**config.mk**
```make
export PLATFORM = ihp-sg13g2
export DESIGN_NAME = i2c_cmd_arbiter_flat
export DESIGN_NICKNAME = d
export VERILOG_FILES = /design/src/rtl/i2c_cmd_arbiter_if.sv /design/src/rtl/i2c_cmd_arbiter.sv /design/src/flat_wrapper.sv
export SDC_FILE = /design/constraint.sdc
export NUM_CORES = 1
export LEC_CHECK = 0
export BUFFER_PORTS_ARGS = -buffer_cell sg13g2_buf_2
export CAP_MARGIN = 5
export CELL_PAD_IN_SITES_DETAIL_PLACEMENT = 1
export CELL_PAD_IN_SITES_GLOBAL_PLACEMENT = 2
export CORE_MARGIN = 22
export CORE_UTILIZATION = 33
export CTS_CLUSTER_SIZE = 8
export DETAILED_ROUTE_END_ITERATION = 8
export HOLD_SLACK_MARGIN = 0.08
export PLACE_DENSITY_LB_ADDON = 0.05
export REMOVE_ABC_BUFFERS = 1
export SKIP_LAST_GASP = 1
export SLEW_MARGIN = 20
export SYNTH_ARGS = -nofsm -noshare
export SYNTH_HDL_FRONTEND = slang
export SYNTH_SLANG_ARGS = --single-unit
```
**constraint.sdc**
```tcl
create_clock -name clk -period 1.3 [get_ports clk]
set_input_delay 0.065 -clock clk [delete_from_list [all_inputs] [get_ports clk]]
set_output_delay 0.065 -clock clk [all_outputs]
set_load 0.005 [all_outputs]
```
**src/rtl/i2c_cmd_arbiter_if.sv**
```systemverilog
// ---------------------------------------------------------------------------
// i2c_cmd_arbiter_if
// Bundles every handshake/bus signal of the I2C command arbiter.
//   requester side : reqN_valid/ready/rw/dev/reg/wdata, rspN_valid,
//                    rsp_rdata, rsp_err
//   master side    : m_start, m_abort, m_rw/dev/reg/wdata, m_done,
//                    m_nack, m_rdata
//   status         : busy
// Modports:
//   slave  - the arbiter's view (drives ready/rsp/m_* outputs)
//   master - the environment's view (requesters plus I2C master engine)
// ---------------------------------------------------------------------------
interface i2c_cmd_arbiter_if;
    logic       req0_valid;
    logic       req1_valid;
    logic       req0_ready;
    logic       req1_ready;
    logic       req0_rw;
    logic       req1_rw;
    logic [6:0] req0_dev;
    logic [6:0] req1_dev;
    logic [7:0] req0_reg;
    logic [7:0] req1_reg;
    logic [7:0] req0_wdata;
    logic [7:0] req1_wdata;
    logic       rsp0_valid;
    logic       rsp1_valid;
    logic [7:0] rsp_rdata;
    logic [1:0] rsp_err;
    logic       m_start;
    logic       m_abort;
    logic       m_rw;
    logic [6:0] m_dev;
    logic [7:0] m_reg;
    logic [7:0] m_wdata;
    logic       m_done;
    logic       m_nack;
    logic [7:0] m_rdata;
    logic       busy;

    modport slave (
        input  req0_valid, req1_valid, req0_rw, req1_rw, req0_dev, req1_dev,
               req0_reg, req1_reg, req0_wdata, req1_wdata,
               m_done, m_nack, m_rdata,
        output req0_ready, req1_ready, rsp0_valid, rsp1_valid, rsp_rdata,
               rsp_err, m_start, m_abort, m_rw, m_dev, m_reg, m_wdata, busy
    );

    modport master (
        output req0_valid, req1_valid, req0_rw, req1_rw, req0_dev, req1_dev,
               req0_reg, req1_reg, req0_wdata, req1_wdata,
               m_done, m_nack, m_rdata,
        input  req0_ready, req1_ready, rsp0_valid, rsp1_valid, rsp_rdata,
               rsp_err, m_start, m_abort, m_rw, m_dev, m_reg, m_wdata, busy
    );
endinterface

```
**src/rtl/i2c_cmd_arbiter.sv**
```systemverilog
// ---------------------------------------------------------------------------
// i2c_cmd_arbiter
// Round-robin arbiter between two I2C command requesters in front of a
// single I2C master engine. Handles NACK retries and a WAIT timeout.
// Ports:
//   clk  - system clock
//   rst  - synchronous reset, active-low
//   bus  - i2c_cmd_arbiter_if.slave (requester, response and master signals)
// Parameters:
//   TIMEOUT_CYC - WAIT cycles before abort (1..1023)
//   MAX_RETRY   - re-issues allowed after NACK (0..3)
//
// state | meaning
// IDLE  | no command held; ready offered to the granted requester
// ISSUE | one-cycle m_start pulse, timer cleared
// WAIT  | waiting for m_done; timer counts, NACK retry or timeout
// RESP  | one-cycle rsp pulse to the owner, last_grant updated
// ---------------------------------------------------------------------------
module i2c_cmd_arbiter #(
    parameter int unsigned TIMEOUT_CYC = 1023,
    parameter int unsigned MAX_RETRY   = 2
) (
    input  logic               clk,
    input  logic               rst,
    i2c_cmd_arbiter_if.slave   bus
);
    localparam logic [9:0] TMO  = 10'(TIMEOUT_CYC);
    localparam logic [1:0] MAXR = 2'(MAX_RETRY);

    typedef enum logic [1:0] {S_IDLE, S_ISSUE, S_WAIT, S_RESP} state_t;

    state_t     r_state;
    state_t     w_next;
    logic       r_last_grant;
    logic       r_owner;
    logic       r_rw;
    logic [6:0] r_dev;
    logic [7:0] r_reg;
    logic [7:0] r_wdata;
    logic [1:0] r_retry_cnt;
    logic [9:0] r_timer;
    logic [7:0] r_rsp_rdata;
    logic [1:0] r_rsp_err;

    logic       w_gnt0;
    logic       w_gnt1;
    logic       w_xfer;
    logic       w_start;
    logic       w_abort;
    logic       w_rsp;
    logic       w_retry;
    logic       w_ld_rsp;
    logic [7:0] w_rsp_rdata;
    logic [1:0] w_rsp_err;

    // On a tie the requester that was not served last wins; the two grants
    // are mutually exclusive by construction.
    assign w_gnt0 = bus.req0_valid & (~bus.req1_valid | r_last_grant);
    assign w_gnt1 = bus.req1_valid & (~bus.req0_valid | ~r_last_grant);

    always_comb begin
        w_next      = r_state;
        w_xfer      = 1'b0;
        w_start     = 1'b0;
        w_abort     = 1'b0;
        w_rsp       = 1'b0;
        w_retry     = 1'b0;
        w_ld_rsp    = 1'b0;
        w_rsp_rdata = 8'h00;
        w_rsp_err   = 2'b00;
        case (r_state)
            S_IDLE: begin
                if (w_gnt0 | w_gnt1) begin
                    w_xfer = 1'b1;
                    w_next = S_ISSUE;
                end
            end
            S_ISSUE: begin
                w_start = 1'b1;
                w_next  = S_WAIT;
            end
            S_WAIT: begin
                // m_done has priority over a timeout in the same cycle
                if (bus.m_done) begin
                    if (!bus.m_nack) begin
                        w_ld_rsp    = 1'b1;
                        w_rsp_rdata = r_rw ? bus.m_rdata : 8'h00;
                        w_next      = S_RESP;
                    end else if (r_retry_cnt < MAXR) begin
                        w_retry = 1'b1;
                        w_next  = S_ISSUE;
                    end else begin
                        w_ld_rsp  = 1'b1;
                        w_rsp_err = 2'b01;
                        w_next    = S_RESP;
                    end
                end else if (r_timer == TMO) begin
                    w_abort   = 1'b1;
                    w_ld_rsp  = 1'b1;
                    w_rsp_err = 2'b10;
                    w_next    = S_RESP;
                end
            end
            S_RESP: begin
                w_rsp  = 1'b1;
                w_next = S_IDLE;
            end
            default: w_next = S_IDLE;
        endcase
    end

    always_ff @(posedge clk) begin
        if (!rst) begin
            r_state      <= S_IDLE;
            r_last_grant <= 1'b1;
            r_owner      <= 1'b0;
            r_rw         <= 1'b0;
            r_dev        <= 7'h00;
            r_reg        <= 8'h00;
            r_wdata      <= 8'h00;
            r_retry_cnt  <= 2'd0;
            r_timer      <= 10'd0;
            r_rsp_rdata  <= 8'h00;
            r_rsp_err    <= 2'b00;
        end else begin
            r_state <= w_next;
            if (w_xfer) begin
                r_owner     <= w_gnt1;
                r_rw        <= w_gnt1 ? bus.req1_rw    : bus.req0_rw;
                r_dev       <= w_gnt1 ? bus.req1_dev   : bus.req0_dev;
                r_reg       <= w_gnt1 ? bus.req1_reg   : bus.req0_reg;
                r_wdata     <= w_gnt1 ? bus.req1_wdata : bus.req0_wdata;
                r_retry_cnt <= 2'd0;
            end else if (w_retry) begin
                r_retry_cnt <= r_retry_cnt + 2'd1;
            end
            if (r_state == S_ISSUE) begin
                r_timer <= 10'd0;
            end else if (r_state == S_WAIT && !bus.m_done) begin
                r_timer <= r_timer + 10'd1;
            end
            if (w_ld_rsp) begin
                r_rsp_rdata <= w_rsp_rdata;
                r_rsp_err   <= w_rsp_err;
            end
            if (r_state == S_RESP) begin
                r_last_grant <= r_owner;
            end
        end
    end

    // Every output is gated with rst so the block is silent during the whole
    // reset cycle, including the one before the reset edge takes effect.
    assign bus.req0_ready = rst & (r_state == S_IDLE) & w_gnt0;
    assign bus.req1_ready = rst & (r_state == S_IDLE) & w_gnt1;
    assign bus.rsp0_valid = rst & w_rsp & ~r_owner;
    assign bus.rsp1_valid = rst & w_rsp & r_owner;
    assign bus.rsp_rdata  = {8{rst}} & r_rsp_rdata;
    assign bus.rsp_err    = {2{rst}} & r_rsp_err;
    assign bus.m_start    = rst & w_start;
    assign bus.m_abort    = rst & w_abort;
    assign bus.m_rw       = rst & r_rw;
    assign bus.m_dev      = {7{rst}} & r_dev;
    assign bus.m_reg      = {8{rst}} & r_reg;
    assign bus.m_wdata    = {8{rst}} & r_wdata;
    assign bus.busy       = rst & (r_state != S_IDLE);
endmodule
```
**src/flat_wrapper.sv**
```systemverilog
// flat-port wrapper written by rule: the top's interface ports become plain ports
module i2c_cmd_arbiter_flat 
#(
    parameter int unsigned TIMEOUT_CYC = 1023,
    parameter int unsigned MAX_RETRY   = 2
)
  (clk, rst, bus_req0_valid, bus_req1_valid, bus_req0_rw, bus_req1_rw, bus_req0_dev, bus_req1_dev, bus_req0_reg, bus_req1_reg, bus_req0_wdata, bus_req1_wdata, bus_m_done, bus_m_nack, bus_m_rdata, bus_req0_ready, bus_req1_ready, bus_rsp0_valid, bus_rsp1_valid, bus_rsp_rdata, bus_rsp_err, bus_m_start, bus_m_abort, bus_m_rw, bus_m_dev, bus_m_reg, bus_m_wdata, bus_busy);
  i2c_cmd_arbiter_if bus_i ();
  input  logic clk;
  input  logic rst;
  input wire logic [$bits(bus_i.req0_valid)-1:0] bus_req0_valid;
  input wire logic [$bits(bus_i.req1_valid)-1:0] bus_req1_valid;
  input wire logic [$bits(bus_i.req0_rw)-1:0] bus_req0_rw;
  input wire logic [$bits(bus_i.req1_rw)-1:0] bus_req1_rw;
  input wire logic [$bits(bus_i.req0_dev)-1:0] bus_req0_dev;
  input wire logic [$bits(bus_i.req1_dev)-1:0] bus_req1_dev;
  input wire logic [$bits(bus_i.req0_reg)-1:0] bus_req0_reg;
  input wire logic [$bits(bus_i.req1_reg)-1:0] bus_req1_reg;
  input wire logic [$bits(bus_i.req0_wdata)-1:0] bus_req0_wdata;
  input wire logic [$bits(bus_i.req1_wdata)-1:0] bus_req1_wdata;
  input wire logic [$bits(bus_i.m_done)-1:0] bus_m_done;
  input wire logic [$bits(bus_i.m_nack)-1:0] bus_m_nack;
  input wire logic [$bits(bus_i.m_rdata)-1:0] bus_m_rdata;
  output wire logic [$bits(bus_i.req0_ready)-1:0] bus_req0_ready;
  output wire logic [$bits(bus_i.req1_ready)-1:0] bus_req1_ready;
  output wire logic [$bits(bus_i.rsp0_valid)-1:0] bus_rsp0_valid;
  output wire logic [$bits(bus_i.rsp1_valid)-1:0] bus_rsp1_valid;
  output wire logic [$bits(bus_i.rsp_rdata)-1:0] bus_rsp_rdata;
  output wire logic [$bits(bus_i.rsp_err)-1:0] bus_rsp_err;
  output wire logic [$bits(bus_i.m_start)-1:0] bus_m_start;
  output wire logic [$bits(bus_i.m_abort)-1:0] bus_m_abort;
  output wire logic [$bits(bus_i.m_rw)-1:0] bus_m_rw;
  output wire logic [$bits(bus_i.m_dev)-1:0] bus_m_dev;
  output wire logic [$bits(bus_i.m_reg)-1:0] bus_m_reg;
  output wire logic [$bits(bus_i.m_wdata)-1:0] bus_m_wdata;
  output wire logic [$bits(bus_i.busy)-1:0] bus_busy;
  assign bus_i.req0_valid = bus_req0_valid;
  assign bus_i.req1_valid = bus_req1_valid;
  assign bus_i.req0_rw = bus_req0_rw;
  assign bus_i.req1_rw = bus_req1_rw;
  assign bus_i.req0_dev = bus_req0_dev;
  assign bus_i.req1_dev = bus_req1_dev;
  assign bus_i.req0_reg = bus_req0_reg;
  assign bus_i.req1_reg = bus_req1_reg;
  assign bus_i.req0_wdata = bus_req0_wdata;
  assign bus_i.req1_wdata = bus_req1_wdata;
  assign bus_i.m_done = bus_m_done;
  assign bus_i.m_nack = bus_m_nack;
  assign bus_i.m_rdata = bus_m_rdata;
  assign bus_req0_ready = bus_i.req0_ready;
  assign bus_req1_ready = bus_i.req1_ready;
  assign bus_rsp0_valid = bus_i.rsp0_valid;
  assign bus_rsp1_valid = bus_i.rsp1_valid;
  assign bus_rsp_rdata = bus_i.rsp_rdata;
  assign bus_rsp_err = bus_i.rsp_err;
  assign bus_m_start = bus_i.m_start;
  assign bus_m_abort = bus_i.m_abort;
  assign bus_m_rw = bus_i.m_rw;
  assign bus_m_dev = bus_i.m_dev;
  assign bus_m_reg = bus_i.m_reg;
  assign bus_m_wdata = bus_i.m_wdata;
  assign bus_busy = bus_i.busy;
  i2c_cmd_arbiter #(.TIMEOUT_CYC(TIMEOUT_CYC), .MAX_RETRY(MAX_RETRY)) u_core (.clk(clk), .rst(rst), .bus(bus_i));
endmodule
```
**ihp-sg13g2_excerpts/config.mk**
```make
# Some lines of ihp-sg13g2/config.mk
# The design's config.mk overrides what is set with ?=.
export DONT_USE_CELLS += \
sg13g2_lgcp_1 \
sg13g2_sighold \
sg13g2_slgcp_1 \
sg13g2_dfrbp_2
export CORE_MARGIN ?= 17.5
export PLACE_DENSITY ?= 0.65
export MIN_ROUTING_LAYER    ?= Metal2
export MAX_ROUTING_LAYER    ?= Metal5
```
**ihp-sg13g2_excerpts/tech.lef**
```lef
# Some lines of ihp-sg13g2/lef/sg13g2_tech.lef
LAYER Metal2
  TYPE ROUTING ;
  DIRECTION VERTICAL ;
  PITCH 0.48 ;
  WIDTH 0.20 ;
END Metal2
LAYER Metal3
  TYPE ROUTING ;
  DIRECTION HORIZONTAL ;
  PITCH 0.42 ;
  WIDTH 0.20 ;
END Metal3
LAYER Metal4
  TYPE ROUTING ;
  DIRECTION VERTICAL ;
  PITCH 0.48 ;
  WIDTH 0.20 ;
END Metal4
LAYER Metal5
  TYPE ROUTING ;
  DIRECTION HORIZONTAL ;
  PITCH 0.42 ;
  WIDTH 0.20 ;
END Metal5
# Some lines of ihp-sg13g2/lef/sg13g2_stdcell.lef
SITE CoreSite
  CLASS CORE ;
  SIZE 0.48 BY 3.78 ;
END CoreSite
```
**ihp-sg13g2_excerpts/setRC.tcl**
```tcl
# Some lines of ihp-sg13g2/setRC.tcl
# kohm/um and pF/um, for estimates until the routed wires are extracted.
set_layer_rc -layer Metal2 -resistance 2.53519E-03 -capacitance 1.69121E-04
set_layer_rc -layer Metal3 -resistance 1.54329E-03 -capacitance 1.82832E-04
set_layer_rc -layer Metal4 -resistance 6.31424E-04 -capacitance 1.66454E-04
set_layer_rc -layer Metal5 -resistance 6.84051E-04 -capacitance 8.57431E-05
set_wire_rc -signal -resistance 2.07259E-03 -capacitance 1.73072E-04
set_wire_rc -clock -resistance 2.48603E-03 -capacitance 1.44812E-04
```
**ihp-sg13g2_excerpts/cells.lib**
```liberty
/* Excerpt of the cell library that the flow read, with its values unchanged. It holds, for a
   selection of cell families, the type with the most total area after synthesis of run 1. Some
   cells of the worst setup path after layout of run 1 are included. Delay tables are given for some
   arcs of that path, cut to the rows and columns near its slews and loads. Everything else is left
   out. */
/* ihp-sg13g2/lib/sg13g2_stdcell_typ_1p20V_25C.lib */
library (sg13g2_stdcell_typ_1p20V_25C) {
  delay_model : table_lookup;
  capacitive_load_unit (1,pf);
  leakage_power_unit : "1pW";
  time_unit : "1ns";
  voltage_unit : "1V";
  nom_temperature : 25;
  nom_voltage : 1.2;
  operating_conditions (sg13g2_stdcell_typ_1p20V_25C) {
    process : 1;
    temperature : 25;
    voltage : 1.2;
  }
  lu_table_template (TIMING_DELAY_7x7ds1) {
    variable_1 : input_net_transition;
    variable_2 : total_output_net_capacitance;
  }
  cell (sg13g2_a21o_1) {
    area : 12.7008;
    cell_leakage_power : 158.296;
    pin (X) {
      direction : "output";
      function : "((A1*A2)+B1)";
    }
    pin (A1) {
      direction : "input";
      capacitance : 0.00271758;
    }
    pin (A2) {
      direction : "input";
      capacitance : 0.00280734;
    }
    pin (B1) {
      direction : "input";
      capacitance : 0.00263163;
    }
  }
  cell (sg13g2_and2_1) {
    area : 9.072;
    cell_leakage_power : 137.61;
    pin (X) {
      direction : "output";
      function : "(A*B)";
    }
    pin (A) {
      direction : "input";
      capacitance : 0.00254256;
    }
    pin (B) {
      direction : "input";
      capacitance : 0.00253612;
    }
  }
  cell (sg13g2_and4_2) {
    area : 16.3296;
    pin (X) {
      direction : "output";
      function : "(A*B*C*D)";
      timing () {
        related_pin : "A";
        timing_sense : positive_unate;
        timing_type : combinational;
        cell_rise (TIMING_DELAY_7x7ds1) {
          index_1 ("0.0186, 0.0966, 0.174");
          index_2 ("0.001, 0.0468");
          values ( \
            "0.14227, 0.241777", \
            "0.174226, 0.273951", \
            "0.202519, 0.303009" \
          );
        }
      }
    }
    pin (A) {
      direction : "input";
      capacitance : 0.00237367;
    }
    pin (B) {
      direction : "input";
      capacitance : 0.00249258;
    }
    pin (C) {
      direction : "input";
      capacitance : 0.00249039;
    }
    pin (D) {
      direction : "input";
      capacitance : 0.0024971;
    }
  }
  cell (sg13g2_buf_2) {
    area : 9.072;
    pin (X) {
      direction : "output";
      function : "A";
      timing () {
        related_pin : "A";
        timing_sense : positive_unate;
        timing_type : combinational;
        cell_rise (TIMING_DELAY_7x7ds1) {
          index_1 ("0.0186, 0.0966");
          index_2 ("0.001, 0.0468");
          values ( \
            "0.0560683, 0.126202", \
            "0.0935084, 0.164723" \
          );
        }
      }
    }
    pin (A) {
      direction : "input";
      capacitance : 0.00261926;
    }
  }
  cell (sg13g2_dfrbpq_1) {
    area : 48.9888;
    cell_leakage_power : 510.516;
    pin (Q) {
      direction : "output";
      function : "IQ";
      timing () {
        related_pin : "CLK";
        timing_sense : non_unate;
        timing_type : rising_edge;
        cell_rise (TIMING_DELAY_7x7ds1) {
          index_1 ("0.0186, 0.0966");
          index_2 ("0.001, 0.0234");
          values ( \
            "0.156312, 0.221556", \
            "0.193883, 0.259702" \
          );
        }
      }
    }
    pin (CLK) {
      direction : "input";
      capacitance : 0.00276968;
    }
    pin (D) {
      direction : "input";
      capacitance : 0.00141962;
    }
    pin (RESET_B) {
      direction : "input";
      capacitance : 0.00508666;
    }
    ff (IQ,IQN) {
      clear : "RESET_B'";
      clocked_on : "CLK";
      next_state : "D";
    }
  }
  cell (sg13g2_mux2_1) {
    area : 18.144;
    cell_leakage_power : 246.339;
    pin (X) {
      direction : "output";
      function : "(!S*A0)+(S*A1)";
    }
    pin (A0) {
      direction : "input";
      capacitance : 0.00278055;
    }
    pin (A1) {
      direction : "input";
      capacitance : 0.00288461;
    }
    pin (S) {
      direction : "input";
      capacitance : 0.00505031;
    }
  }
  cell (sg13g2_nand3_1) {
    area : 9.072;
    pin (Y) {
      direction : "output";
      function : "!(A*B*C)";
      timing () {
        related_pin : "C";
        timing_sense : negative_unate;
        timing_type : combinational;
        cell_fall (TIMING_DELAY_7x7ds1) {
          index_1 ("0.0186, 0.0966, 0.174");
          index_2 ("0.001, 0.0234, 0.039");
          values ( \
            "0.0571511, 0.192513, 0.285443", \
            "0.0828929, 0.223763, 0.317191", \
            "0.099889, 0.250183, 0.344842" \
          );
        }
      }
    }
    pin (A) {
      direction : "input";
      capacitance : 0.00287977;
    }
    pin (B) {
      direction : "input";
      capacitance : 0.00300949;
    }
    pin (C) {
      direction : "input";
      capacitance : 0.00297917;
    }
  }
  cell (sg13g2_nor2_1) {
    area : 7.2576;
    pin (Y) {
      direction : "output";
      function : "!(A+B)";
      timing () {
        related_pin : "B";
        timing_sense : negative_unate;
        timing_type : combinational;
        cell_rise (TIMING_DELAY_7x7ds1) {
          index_1 ("0.0186, 0.0966, 0.174, 0.3294");
          index_2 ("0.001, 0.0234");
          values ( \
            "0.0354437, 0.167884", \
            "0.0583183, 0.203188", \
            "0.0706742, 0.236449", \
            "0.0875366, 0.294866" \
          );
        }
      }
    }
    pin (A) {
      direction : "input";
      capacitance : 0.00304068;
    }
    pin (B) {
      direction : "input";
      capacitance : 0.00291906;
    }
  }
  cell (sg13g2_o21ai_1) {
    area : 9.072;
    cell_leakage_power : 126.64;
    pin (Y) {
      direction : "output";
      function : "!((A1+A2)*B1)";
    }
    pin (A1) {
      direction : "input";
      capacitance : 0.00337155;
    }
    pin (A2) {
      direction : "input";
      capacitance : 0.0033406;
    }
    pin (B1) {
      direction : "input";
      capacitance : 0.00320963;
    }
  }
}
```
Word level (Yosys, flattened, before mapping)
Index checks and enable logic that the tools add are counted.
{ "op_classes": {"add_sub_neg": 2, "n_lt_le_gt_ge": 1, "n_eq_ne": 6, "mux": 34, "bitwise_logic": 25, "n_reduce_logical": 7} }
{ "ops": {"columns": ["cell", "n"], "rows": [
  ["$mux 8", 6],
  ["$and 8x8->8", 3],
  ["$mux 2", 9],
  ["$mux 1", 17],
  ["$and 1x1->1", 12],
  ["$add 10x1->10 const B", 1],
  ["$eq 10x10->1 const B", 1],
  ["$pmux 2 s4", 1],
  ["$and 7x7->7", 1],
  ["$mux 7", 1],
  ["$not 1->1", 5],
  ["$eq 2x2->1 const B", 2],
  ["$reduce_or 2->1", 2],
  ["$ne 3x2->1 const B", 1],
  ["$or 1x1->1", 3],
  ["$add 2x1->2 const B", 1],
  ["$and 2x2->2", 1],
  ["$eq 2x1->1 const B", 1],
  ["$logic_not 2->1", 1],
  ["$lt 2x2->1 const B", 1],
  ["$ne 2x1->1 const B", 1],
  ["$reduce_and 2->1", 1],
  ["$reduce_bool 2->1", 1],
  ["$logic_and 1x1->1", 1],
  ["$logic_not 1->1", 1]
]} }
{ "word_totals": {"reg_bits": 50, "input_bits": 62, "output_inout_bits": 41, "wordCells": 86} }

Depth between registers and ports, before layout
Gate-level depths: netlist of run 1.
{ "logic_depth": {"word_depth": 7, "depth_mapped": 6, "ltp_nobuf": 4} }

Least setup slack after synthesis of run 1
No wires, ideal clock.
{ "synth_timing": {"kind": "reg-to-reg", "from": "register u_core.r_timer[1]", "to": "register u_core.r_timer[8]", "setup_ns": 0.131, "arrival_time_ns": 0.827, "required_time_ns": 1.169, "slack_ns": 0.342, "path_stages_with_launch": 6, "path_buffers": 1, "synth_period_minus_slack_ns": 0.958, "path_cell_list": "dfrbpq_1 > and4_2 > and4_1 > buf_2 > nand4_1 > a21oi_1"} }
{ "synth_via": {"elab_chain_len": 1} }
{ "synth_rtl": {"columns": ["item", "line", "source"], "rows": [
  ["start: declaration", "i2c_cmd_arbiter.sv:41", "logic [9:0] r_timer;"],
  ["start signal: assignment", "i2c_cmd_arbiter.sv:140", "r_timer <= r_timer + 10'd1;"],
  ["$add 10x1->10", "i2c_cmd_arbiter.sv:140", null]
]} }
No other way between the ends.
A chain may end at the register's enable or synchronous reset.

Worst setup path after layout of run 1
{ "layout_timing": {"from": "register u_core.r_timer[0]", "to": "output bus_m_abort"} }
{ "layout_via": {"elab_chain_len": 5} }
{ "layout_rtl": {"columns": ["item", "line", "source"], "rows": [
  ["$eq 10x10->1", "i2c_cmd_arbiter.sv:97", "end else if (r_timer == TMO) begin"],
  ["$mux 1", "i2c_cmd_arbiter.sv:97", null],
  ["$mux 1", "i2c_cmd_arbiter.sv:84", "if (bus.m_done) begin"],
  ["$mux 1", "i2c_cmd_arbiter.sv:71", "case (r_state)"],
  ["$and 1x1->1", "i2c_cmd_arbiter.sv:161", "assign bus.m_abort = rst & w_abort;"],
  ["end: declaration", "flat_wrapper.sv:31", "output wire logic [$bits(bus_i.m_abort)-1:0] bus_m_abort;"]
]} }
No other way between the ends.

Use of the excerpt's cells after synthesis of run 1
{ "synth_cell_usage": {"columns": ["lib_cell", "n", "total_area_um2"], "rows": [
  ["dfrbpq_1", 50, 2449.4],
  ["and2_1", 52, 471.7],
  ["mux2_1", 24, 435.5],
  ["a21o_1", 25, 317.5],
  ["o21ai_1", 19, 172.4],
  ["nor2_1", 15, 108.9],
  ["buf_2", 6, 54.4],
  ["nand3_1", 5, 45.4],
  ["and4_2", 2, 32.7],
  ["other types (22)", 93, 872.4],
  ["total", 291, 4960.2]
]} }

Slew, load and delay along the final worst setup path of run 1
Extracted parasitics: loads include the wires, and delays are computed at the effective capacitance, not at the whole load.
{ "layout_path_start": {"kind": "reg-to-output", "launch_clk_at_ns": 0.2342} }
{ "layout_arcs": {"columns": ["lib_cell", "pins", "edges", "wire_delay_in_ns", "in_slew_ns", "output_load_pF", "cell_delay_ns"], "rows": [
  ["dfrbpq_1", "CLK to Q", "rise to rise", 0.0000, 0.0536, 0.0222, 0.2349],
  ["and4_2", "A to X", "rise to rise", 0.0003, 0.0972, 0.0140, 0.2026],
  ["and4_2", "B to X", "rise to rise", 0.0001, 0.0616, 0.0107, 0.1939],
  ["nand3_1", "C to Y", "rise to fall", 0.0001, 0.0557, 0.0093, 0.1202],
  ["nor2_1", "B to Y", "fall to rise", 0.0001, 0.1018, 0.0041, 0.0794],
  ["buf_2", "A to X", "rise to rise", 0.0000, 0.0661, 0.0082, 0.0899]
]} }
{ "layout_capture": {"arrival_time_ns": 1.1561, "required_time_ns": 1.2350, "slack_ns": 0.0789} }

==> results of run 1 <==
==> worst min-delay path, cell delays in order <==
cell    delay, ns
buf_2        0.05
mux2_1       0.08
a21o_1       0.09
==> metal layers <==
layer / track usage / vias to the layer above / wire, um
Metal5: 0 / - / 0
Metal4: 0 / 0 / 92
Metal3: 0.0956 / 12 / 5280
Metal2: 0.146 / 1032 / 6430
Metal1: - / 1338 / -
==> Yosys cell counts <==
| cell | number | area (um2) |
|---|---|---|
| or2_1 | 1 | 9.07 |
| nand2_1 | 17 | 123 |
| and2_1 | 52 | 472 |
| buf_2 | 6 | 54.4 |
| a221oi_1 | 1 | 14.5 |
| buf_1 | 6 | 43.5 |
| nor3_1 | 2 | 18.1 |
| a22oi_1 | 9 | 97.6 |
| a21o_1 | 25 | 318 |
| o21ai_1 | 19 | 172 |
| nand4_1 | 4 | 43.5 |
| tiehi | 1 | 7.26 |
| nor2_2 | 2 | 21.8 |
| buf_4 | 1 | 14.5 |
| nand2b_1 | 1 | 9.07 |
| nand3_1 | 5 | 45.4 |
| nor2b_2 | 1 | 12.7 |
| buf_8 | 2 | 47.2 |
| inv_1 | 20 | 109 |
| a21oi_2 | 2 | 29.0 |
| mux2_1 | 24 | 435 |
| nor2_1 | 15 | 109 |
| and4_2 | 2 | 32.7 |
| a21oi_1 | 7 | 63.5 |
| nor4_1 | 2 | 21.8 |
| nand3b_1 | 3 | 38.1 |
| and4_1 | 2 | 29.0 |
| xor2_1 | 2 | 29.0 |
| nor2b_1 | 2 | 18.1 |
| dfrbpq_1 | 50 | 2450 |
| xnor2_1 | 5 | 72.6 |
==> area by class of cell <==
| class | count | share of cell area |
|---|---|---|
| sequential | 50 | 0.373 |
| multi-input combinational | 205 | 0.340 |
| timing repair buffer | 135 | 0.190 |
| tie | 50 | 0.0552 |
| clock buffer | 9 | 0.0199 |
| inverter | 20 | 0.0166 |
| clock inverter | 6 | 0.00497 |
==> worst paths after layout <==
check / from / end / slack, ns / cells after the start
min reg2reg: u_core.r_rsp_rdata[6] / u_core.r_rsp_rdata[6] / 0.31 / 2
max reg2reg: u_core.r_state[1] / u_core.r_timer[6] / 0.12 / 5
max: u_core.r_timer[0] / bus_m_abort / 0.08 / 5
min: bus_req1_dev[3] / u_core.r_dev[3] / 0.11 / 3
==> kinds of logic after synthesis <==
family,count (synthesis),share of synthesized area
compound gates,63,0.140
xor+xnor,7,0.0205
buf+inv,35,0.0541
flops,50,0.494
mux,24,0.0878
other cells,1,0.00146
simple gates,111,0.202
==> stage by stage <==
stage / hold slack [ns] / setup WS [ns] / instances / power [uW] / utilization
floorplan: 0.146 / 0.224 / 325 / 2420 / -
detailed placement: 0.266 / 0.119 / 450 / 2620 / 0.423
global placement: 0.260 / 0.169 / 450 / 2610 / 0.423
finish: 0.113 / 0.0789 / 475 / 3230 / 0.444
global route: 0.0922 / 0.000416 / 475 / 3380 / 0.444
CTS: 0.0988 / 0.00724 / 474 / 3280 / 0.444
==> power by group through the flow <==
stage	clock (uW)	sequential, uW	combinational [uW]
4_1_cts	674	2210	397
3_5_place_dp	0	2240	379
3_3_place_gp	0	2240	376
2_1_floorplan	0	2230	193
6_report	630	2210	387
5_1_grt	729	2210	438
==> timing repair <==
item                       CTS  global route
pin swaps                    1             2
resized for setup            2             1
cloned                       0             0
setup endpoints to repair    1             1
hold endpoints to repair     8             0
hold buffers                 8             0
setup buffers                1             1
==> impl_metrics.ini, run 1 <==
[finish]
syn_to_final_growth_pct = 32.6
mostFrequentLayoutCells = buf_2, and2_1, tiehi
drive_above_1_share = 0.265
fillers = 1069
multi_input_area_um2 = 2240
design_area_um2 = 6580
antenna_cells = 0
largest_reg_flops = 10
largest-register = u_core.r_timer
layout_commonest_cell = buf_2
nets = 533
regArea_um2 = 2450

[sta]
setup_viol = 0
drv_slew = 0
final.setup.tns_ns = 0
rsz0062_at_grt = false
drv_fanout = 0
skew_ns = 0.00701
tightest_slew_ns = 0.266
fmax_mhz = 819
slew_headroom = 0.894
fin_crit_ns = 1.22
hold_violations = 0
period_share = 0.939

[critical_path]
cp.required_ns = 1.24
crit_buf_inv = 1
critPathKind = reg2out
cp.arrival_ns = 1.16
slowest_delay_ns = 0.23
cp_max_fo = 4
crit_path_end_kind = output pin
critPathSlowestCell = dfrbpq_1
cp-start-kind = register
critical-path-top-delay-family = simple AND/OR/NAND/NOR gates
critPathMostFrequentCell = and4_2
crit_chain = and4_2 -> and4_2 -> nand3_1 -> nor2_1 -> buf_2

[cts]
cts_buffer_depth = 2
htreeDepth = 3
clockRootBuffer = buf_4
cts.sinks = 50
clkTransAtPathRegs_ns = 0.05
clk_latency_ns = 0.24
numCtsBuffers = 9
cts_tree = done

[yosys]
ys_ff_latch = 50
synth_warnings = 1
synthDistinctLibCells = 31
yosysSeqAreaShare = 0.494
avgSynthCellArea_um2 = 17.0
synthesis.area_um2 = 4960
synthesis.instances = 291

[global_routing]
antenna_found_initial = 0
grt_start_max_net_pins = 9
gr-total-overflow = 0
grt_first_pass_wirelength_um = 18600
globalRouteTotalUtil = 0.0589
grt_pass1_vias = 2799

[route]
routed_via_density = 5.01
finalWirelength_um = 11800
post_drt_wl_per_cell_um = 24.9
drtIter0Drc = 61
first_pass_iters = 4
drc = 0
vias = 2382
ant_nets = 0

[worst_hold_path]
hp-class = in2reg

[power_and_ir_drop]
seqPwrFrac = 0.685
p_switching_uw = 568
p_sw_frac = 0.176
intPower_uw = 2660
power.leakage_uw = 0.502
pwr-share-comb = 0.120
power.density_nw_per_um2 = 491
p_clk_frac = 0.195
vdd_ir_drop_max_uv = 3720

[floorplanning]
io-pin-count = 103
dieHeight_um = 167
nWellTaps = 0
num_rows = 32
fp.dieW_um = 167
initial_core_util = 0.335
coreArea_um2 = 14800
die-area_um2 = 27800

[flow_run]
cap_violations = 0

[placement]
gp_congestion = 0.539
post_dp_cell_area_um2 = 6260
hpwl_um = 9570
io_buffer_count = 102

[status]
status = completed
No activity file was read; power rests on OpenSTA's default activity.
==> inputs of run 2 (changes only) <==
- SETUP_SLACK_MARGIN: default -> 0.2
==> run 2 against run 1 <==
Compared with the run above:
- die area unchanged
- fmax increased by 7.2%
- highest routed layer unchanged
- largest power group unchanged
- total power is 0.87% higher
==> impl_metrics.ini, run 2 (synthesis gave the netlist of run 1 again) <==
[status]
status = completed

[global_routing]
globalRouteTotalUtil = 0.0602
grt_start_max_net_pins = 9
gr-total-overflow = 0
antenna_found_initial = 0
grt_first_pass_wirelength_um = 19000
grt_pass1_vias = 2855

[floorplanning]
fp.dieW_um = 167
coreArea_um2 = 14800
nWellTaps = 0
die-area_um2 = 27800
dieHeight_um = 167
initial_core_util = 0.335
io-pin-count = 103
num_rows = 32

[critical_path]
cp-start-kind = register
r2r-start = u_core.r_timer[5]
reg2reg_to = u_core.r_rsp_rdata[0]
cp_max_fo = 3
r2r_setup_slack_ns = 0.17
critPathKind = reg2out
cp.arrival_ns = 1.07
crit_path_end_kind = output pin
r2r_cells = 5
cp.required_ns = 1.24

[cts]
cts_tree = done
cts.sinks = 50
clkTransAtPathRegs_ns = 0.05
numCtsBuffers = 9
cts_buffer_depth = 2
clk_latency_ns = 0.24
clockRootBuffer = buf_4
htreeDepth = 3

[sta]
slew_headroom = 0.924
tightest_slew_ns = 0.192
drv_fanout = 0
period_share = 0.876
drv_slew = 0
rsz0062_at_grt = true
fin_crit_ns = 1.14
final.setup.tns_ns = 0
hold_violations = 0
fmax_mhz = 878
setup_viol = 0
timing.hold.ws_ns = 0.112
skew_ns = 0.00618

[worst_hold_path]
min_to = u_core.r_dev[3]
hp-class = in2reg
whs_path_depth = 3
hp-start = bus_req1_dev[3]

[power_and_ir_drop]
power.density_nw_per_um2 = 477
vdd_ir_drop_max_uv = 4130
power.leakage_uw = 0.488

[placement]
gp_congestion = 0.539
io_buffer_count = 102
hpwl_um = 9570
post_dp_cell_area_um2 = 6260

[finish]
layout_commonest_cell = buf_2
antenna_cells = 0
design_area_um2 = 6820
syn_to_final_growth_pct = 37.5
fillers = 1068
drive_above_1_share = 0.293
largest-register = u_core.r_timer
mostFrequentLayoutCells = buf_2, and2_1, tiehi
largest_reg_flops = 10
nets = 556

[flow_run]
cap_violations = 0

[route]
ant_nets = 0
vias = 2462
post_drt_wl_per_cell_um = 24.4
drtIter0Drc = 50
finalWirelength_um = 12100
first_pass_iters = 4
routed_via_density = 4.94
drc = 0
## run 2: cell count changes in the layout (fill, tap and decap cells not counted), sizes merged
cell,change
buf,+23
## run 2: worst max-delay path by stage
stage | start | to | slack (ns) | cells past startpoint
final | u_core.r_timer[2] | bus_m_abort | 0.16 | 5
after global routing | u_core.r_timer[5] | u_core.r_rsp_rdata[1] | 0.07 | 5
after CTS | u_core.r_timer[3] | bus_m_abort | 0.14 | 5
after detailed placement | u_core.r_timer[5] | u_core.r_rsp_rdata[1] | 0.12 | 5
after global placement | u_core.r_timer[7] | u_core.r_rsp_rdata[6] | 0.17 | 5
after floorplan | u_core.r_last_grant | u_core.r_dev[0] | 0.22 | 3
## run 2: cell type report
cell class,count,area [um2],area share
tie cells,50,363,0.0532
multi-input cells,205,2240,0.329
clock inverters,6,32.7,0.00479
clock buffers,9,131,0.0192
repair buffers,158,1470,0.216
flip-flops and latches,50,2470,0.362
inverters,20,109,0.0160
## run 2: power by group
part / internal, uW / total [uW] / switching (uW)
Sequential: 2180 / 2210 / 28.2
Clock: 270 / 630 / 360
Combinational: 227 / 413 / 186
Total: 2680 / 3250 / 575
## run 2: timing repair
item,4_1_cts,5_1_grt
setup endpoints to repair,26,43
gates cloned,0,0
setup buffers,15,10
hold buffers,8,0
pin swaps,8,9
endpoints found under the hold margin,8,0
gates resized for setup,13,9
## run 2: metrics by stage
stage | util | instances | power (uW) | setup WS (ns)
2_1_floorplan | - | 325 | 2420 | 0.224
3_3_place_gp | 0.423 | 450 | 2610 | 0.169
3_5_place_dp | 0.423 | 450 | 2620 | 0.119
4_1_cts | 0.453 | 488 | 3290 | 0.137
5_1_grt | 0.461 | 498 | 3410 | 0.0680
6_report | 0.461 | 498 | 3250 | 0.161
## run 2: worst max-delay path, cell delays in order, from the launching register on
cell,delay [ns]
dfrbpq_2,0.20
and4_2,0.20
and4_2,0.18
nand3_1,0.09
nor2_1,0.08
buf_2,0.09
## run 2: layer usage
metal	GRT usage	up-vias	wire, um	part of all wire
Metal2	0.151	1062	6730	0.55
Metal1	-	1384	-	-
Metal5	0	-	0	0
Metal3	0.0959	16	5340	0.44
Metal4	0	0	80	0.0066
==> inputs of run 3 (changes only) <==
- ABC_AREA: default -> 1
- CORE_UTILIZATION: 33 -> 30
==> run 3 against run 2 <==
Compared with the run above:
- critical path depth rose by 1
- critical path type unchanged
- combinational power up 2%
- largest cell class unchanged
- sequential share of layout area shrank 1.0 points
- die area increased by 8.0%
==> impl_metrics.ini, run 3 <==
[global_routing]
use_metal2 = 0.143
grt_pass1_vias = 2988
grt_first_pass_wirelength_um = 19300
antenna_found_initial = 0
grt_use_metal3 = 0.0881
grtUsagemetal4 = 0
grt_start_max_net_pins = 9
globalRouteTotalUtil = 0.0563
grt_busiest_layer = Metal2
gr-total-overflow = 0

[sta]
drv_slew = 0
skew_ns = 0.00475
slew_headroom = 0.916
hold_violations = 0
rsz0062_at_grt = true
fmax_mhz = 933
timing.hold.ws_ns = 0.0914
fin_crit_ns = 1.07
tightest_slew_ns = 0.211
period_share = 0.824
setup_viol = 0
drv_fanout = 0
final.setup.tns_ns = 0

[placement]
io_buffer_count = 102
gp_congestion = 0.529
post_dp_cell_area_um2 = 6380
placed_cells = 540
hpwl_um = 10400

[finish]
largest-register = u_core.r_timer
antenna_cells = 0
largest_reg_flops = 10
syn_to_final_growth_pct = 39.7
fillers = 1231
drive_above_1_share = 0.232
mostFrequentLayoutCells = buf_2, inv_1, nand2_1
design_area_um2 = 6990
nets = 639
utilization = 0.436
fin_cells = 581
multi_input_area_um2 = 2010
regArea_um2 = 2460
layout_commonest_cell = buf_2

[floorplanning]
num_rows = 33
io-pin-count = 103
die-area_um2 = 30000
initial_core_util = 0.312
coreArea_um2 = 16000
nWellTaps = 0
fp.dieW_um = 173
dieHeight_um = 173

[yosys]
synth.area.top_cells = dfrbpq_1, nand2_1, inv_1
synth_warnings = 1
synthesis.area_um2 = 5000
synthesis.instances = 375
synth_top_area_cell = dfrbpq_1
yosysSeqAreaShare = 0.489
synth_most_common_cell = inv_1
ys_top_cells_by_count = inv_1, nand2_1, dfrbpq_1
synth_top_cell_area_share = 0.489
ys_ff_latch = 50
avgSynthCellArea_um2 = 13.3
synthFlopType = dfrbpq_1
synthDistinctLibCells = 22

[route]
first_pass_iters = 4
drtIter0Drc = 78
metal3WireLength_um = 5480
vias = 2724
dr_wl_metal4_um = 42
drc = 0
wl_metal2_um = 7210
routed_via_density = 4.69
finalWirelength_um = 12700
post_drt_wl_per_cell_um = 21.9
ant_nets = 0

[critical_path]
cp_num_cells = 6
crit_chain = inv_4 -> nand3_1 -> nor3_2 -> nand3_1 -> nor2_1 -> buf_2
critPathSlowestCell = dfrbpq_2
cp.arrival_ns = 1.01
cp-start-kind = register
cp.required_ns = 1.24
slowest_delay_ns = 0.22
cp_max_fo = 6
critPathMostFrequentCell = nand3_1
r2r_cells = 9
critical-path-top-delay-family = simple AND/OR/NAND/NOR gates
critPathKind = reg2out
crit_buf_inv = 2
crit_path_end_kind = output pin

[worst_hold_path]
hp-class = in2reg
whs_path_depth = 4

[cts]
numCtsBuffers = 9
cts_tree = done
htreeDepth = 3
clk_latency_ns = 0.23
cts_buffer_depth = 2
cts.sinks = 50
clkTransAtPathRegs_ns = 0.05
clockRootBuffer = buf_4

[flow_run]
cap_violations = 0

[power_and_ir_drop]
power.leakage_uw = 0.542
power.density_nw_per_um2 = 466
vdd_ir_drop_max_uv = 3820

[status]
status = completed
## run 3: changes by cell type after synthesis, moves of 9 or more
cell / change
inv_1: +57
and2_1: -50
nand2_1: +43
nor2b_1: +31
nand3_1: +27
o21ai_1: +25
a21o_1: -24
mux2_1: -24
nand2b_1: +18
nor3_1: +10
a22oi_1: -9
## run 3: timing repair
action | CTS | global route
resized for setup | 3 | 17
setup endpoints to repair | 31 | 41
hold endpoints to repair | 12 | 4
pin swaps | 2 | 4
setup buffers | 3 | 5
hold buffers | 14 | 4
## run 3: where the power goes
part / switching, uW / internal (uW)
sequential: 30.3 / 2190
clock: 355 / 270
combinational: 215 / 204
## run 3: per-layer routing
layer	part of all wire	vias to the layer above
Metal5	0	-
Metal4	0.0033	0
Metal3	0.43	12
Metal2	0.57	1161
Metal1	-	1551
## run 3: final cells by class
| type | count | area share |
|---|---|---|
| multi-input combinational | 231 | 0.288 |
| sequential | 50 | 0.351 |
| clock buffer | 9 | 0.0187 |
| inverter | 78 | 0.0615 |
| timing repair buffer | 157 | 0.224 |
| clock inverter | 6 | 0.00467 |
| tie | 50 | 0.0519 |
## run 3: cell families after synthesis
family,after synthesis,share of synthesized area
and+or+nand+nor,179,0.303
buffers and inverters,93,0.110
AOI/OAI and AO/OA,52,0.0961
DFF,50,0.489
other,1,0.00145
## run 3: metrics by stage
step | power (uW) | worst slack, ns
6_report | 3260 | 0.228
2_1_floorplan | 2420 | 0.0467
3_5_place_dp | 2620 | 0.156
5_1_grt | 3410 | 0.122
4_1_cts | 3280 | 0.179
3_3_place_gp | 2620 | 0.180
## run 3: worst paths after layout
| path | from | end | slack (ns) |
|---|---|---|---|
| worst min-delay path | bus_req1_dev[6] | u_core.r_dev[6] | 0.09 |
| worst min register to register | u_core.r_wdata[0] | u_core.r_wdata[0] | 0.30 |
| worst max register to register | u_core.r_state[0] | u_core.r_rsp_rdata[1] | 0.23 |
| worst max-delay path | u_core.r_state[0] | bus_m_abort | 0.23 |
## run 3: tightest hold or removal path: cells and delay by family
kind | cells | cell delay (ns)
compound gates | 1 | 0.04
buf+inv | 1 | 0.06
simple gates | 2 | 0.12
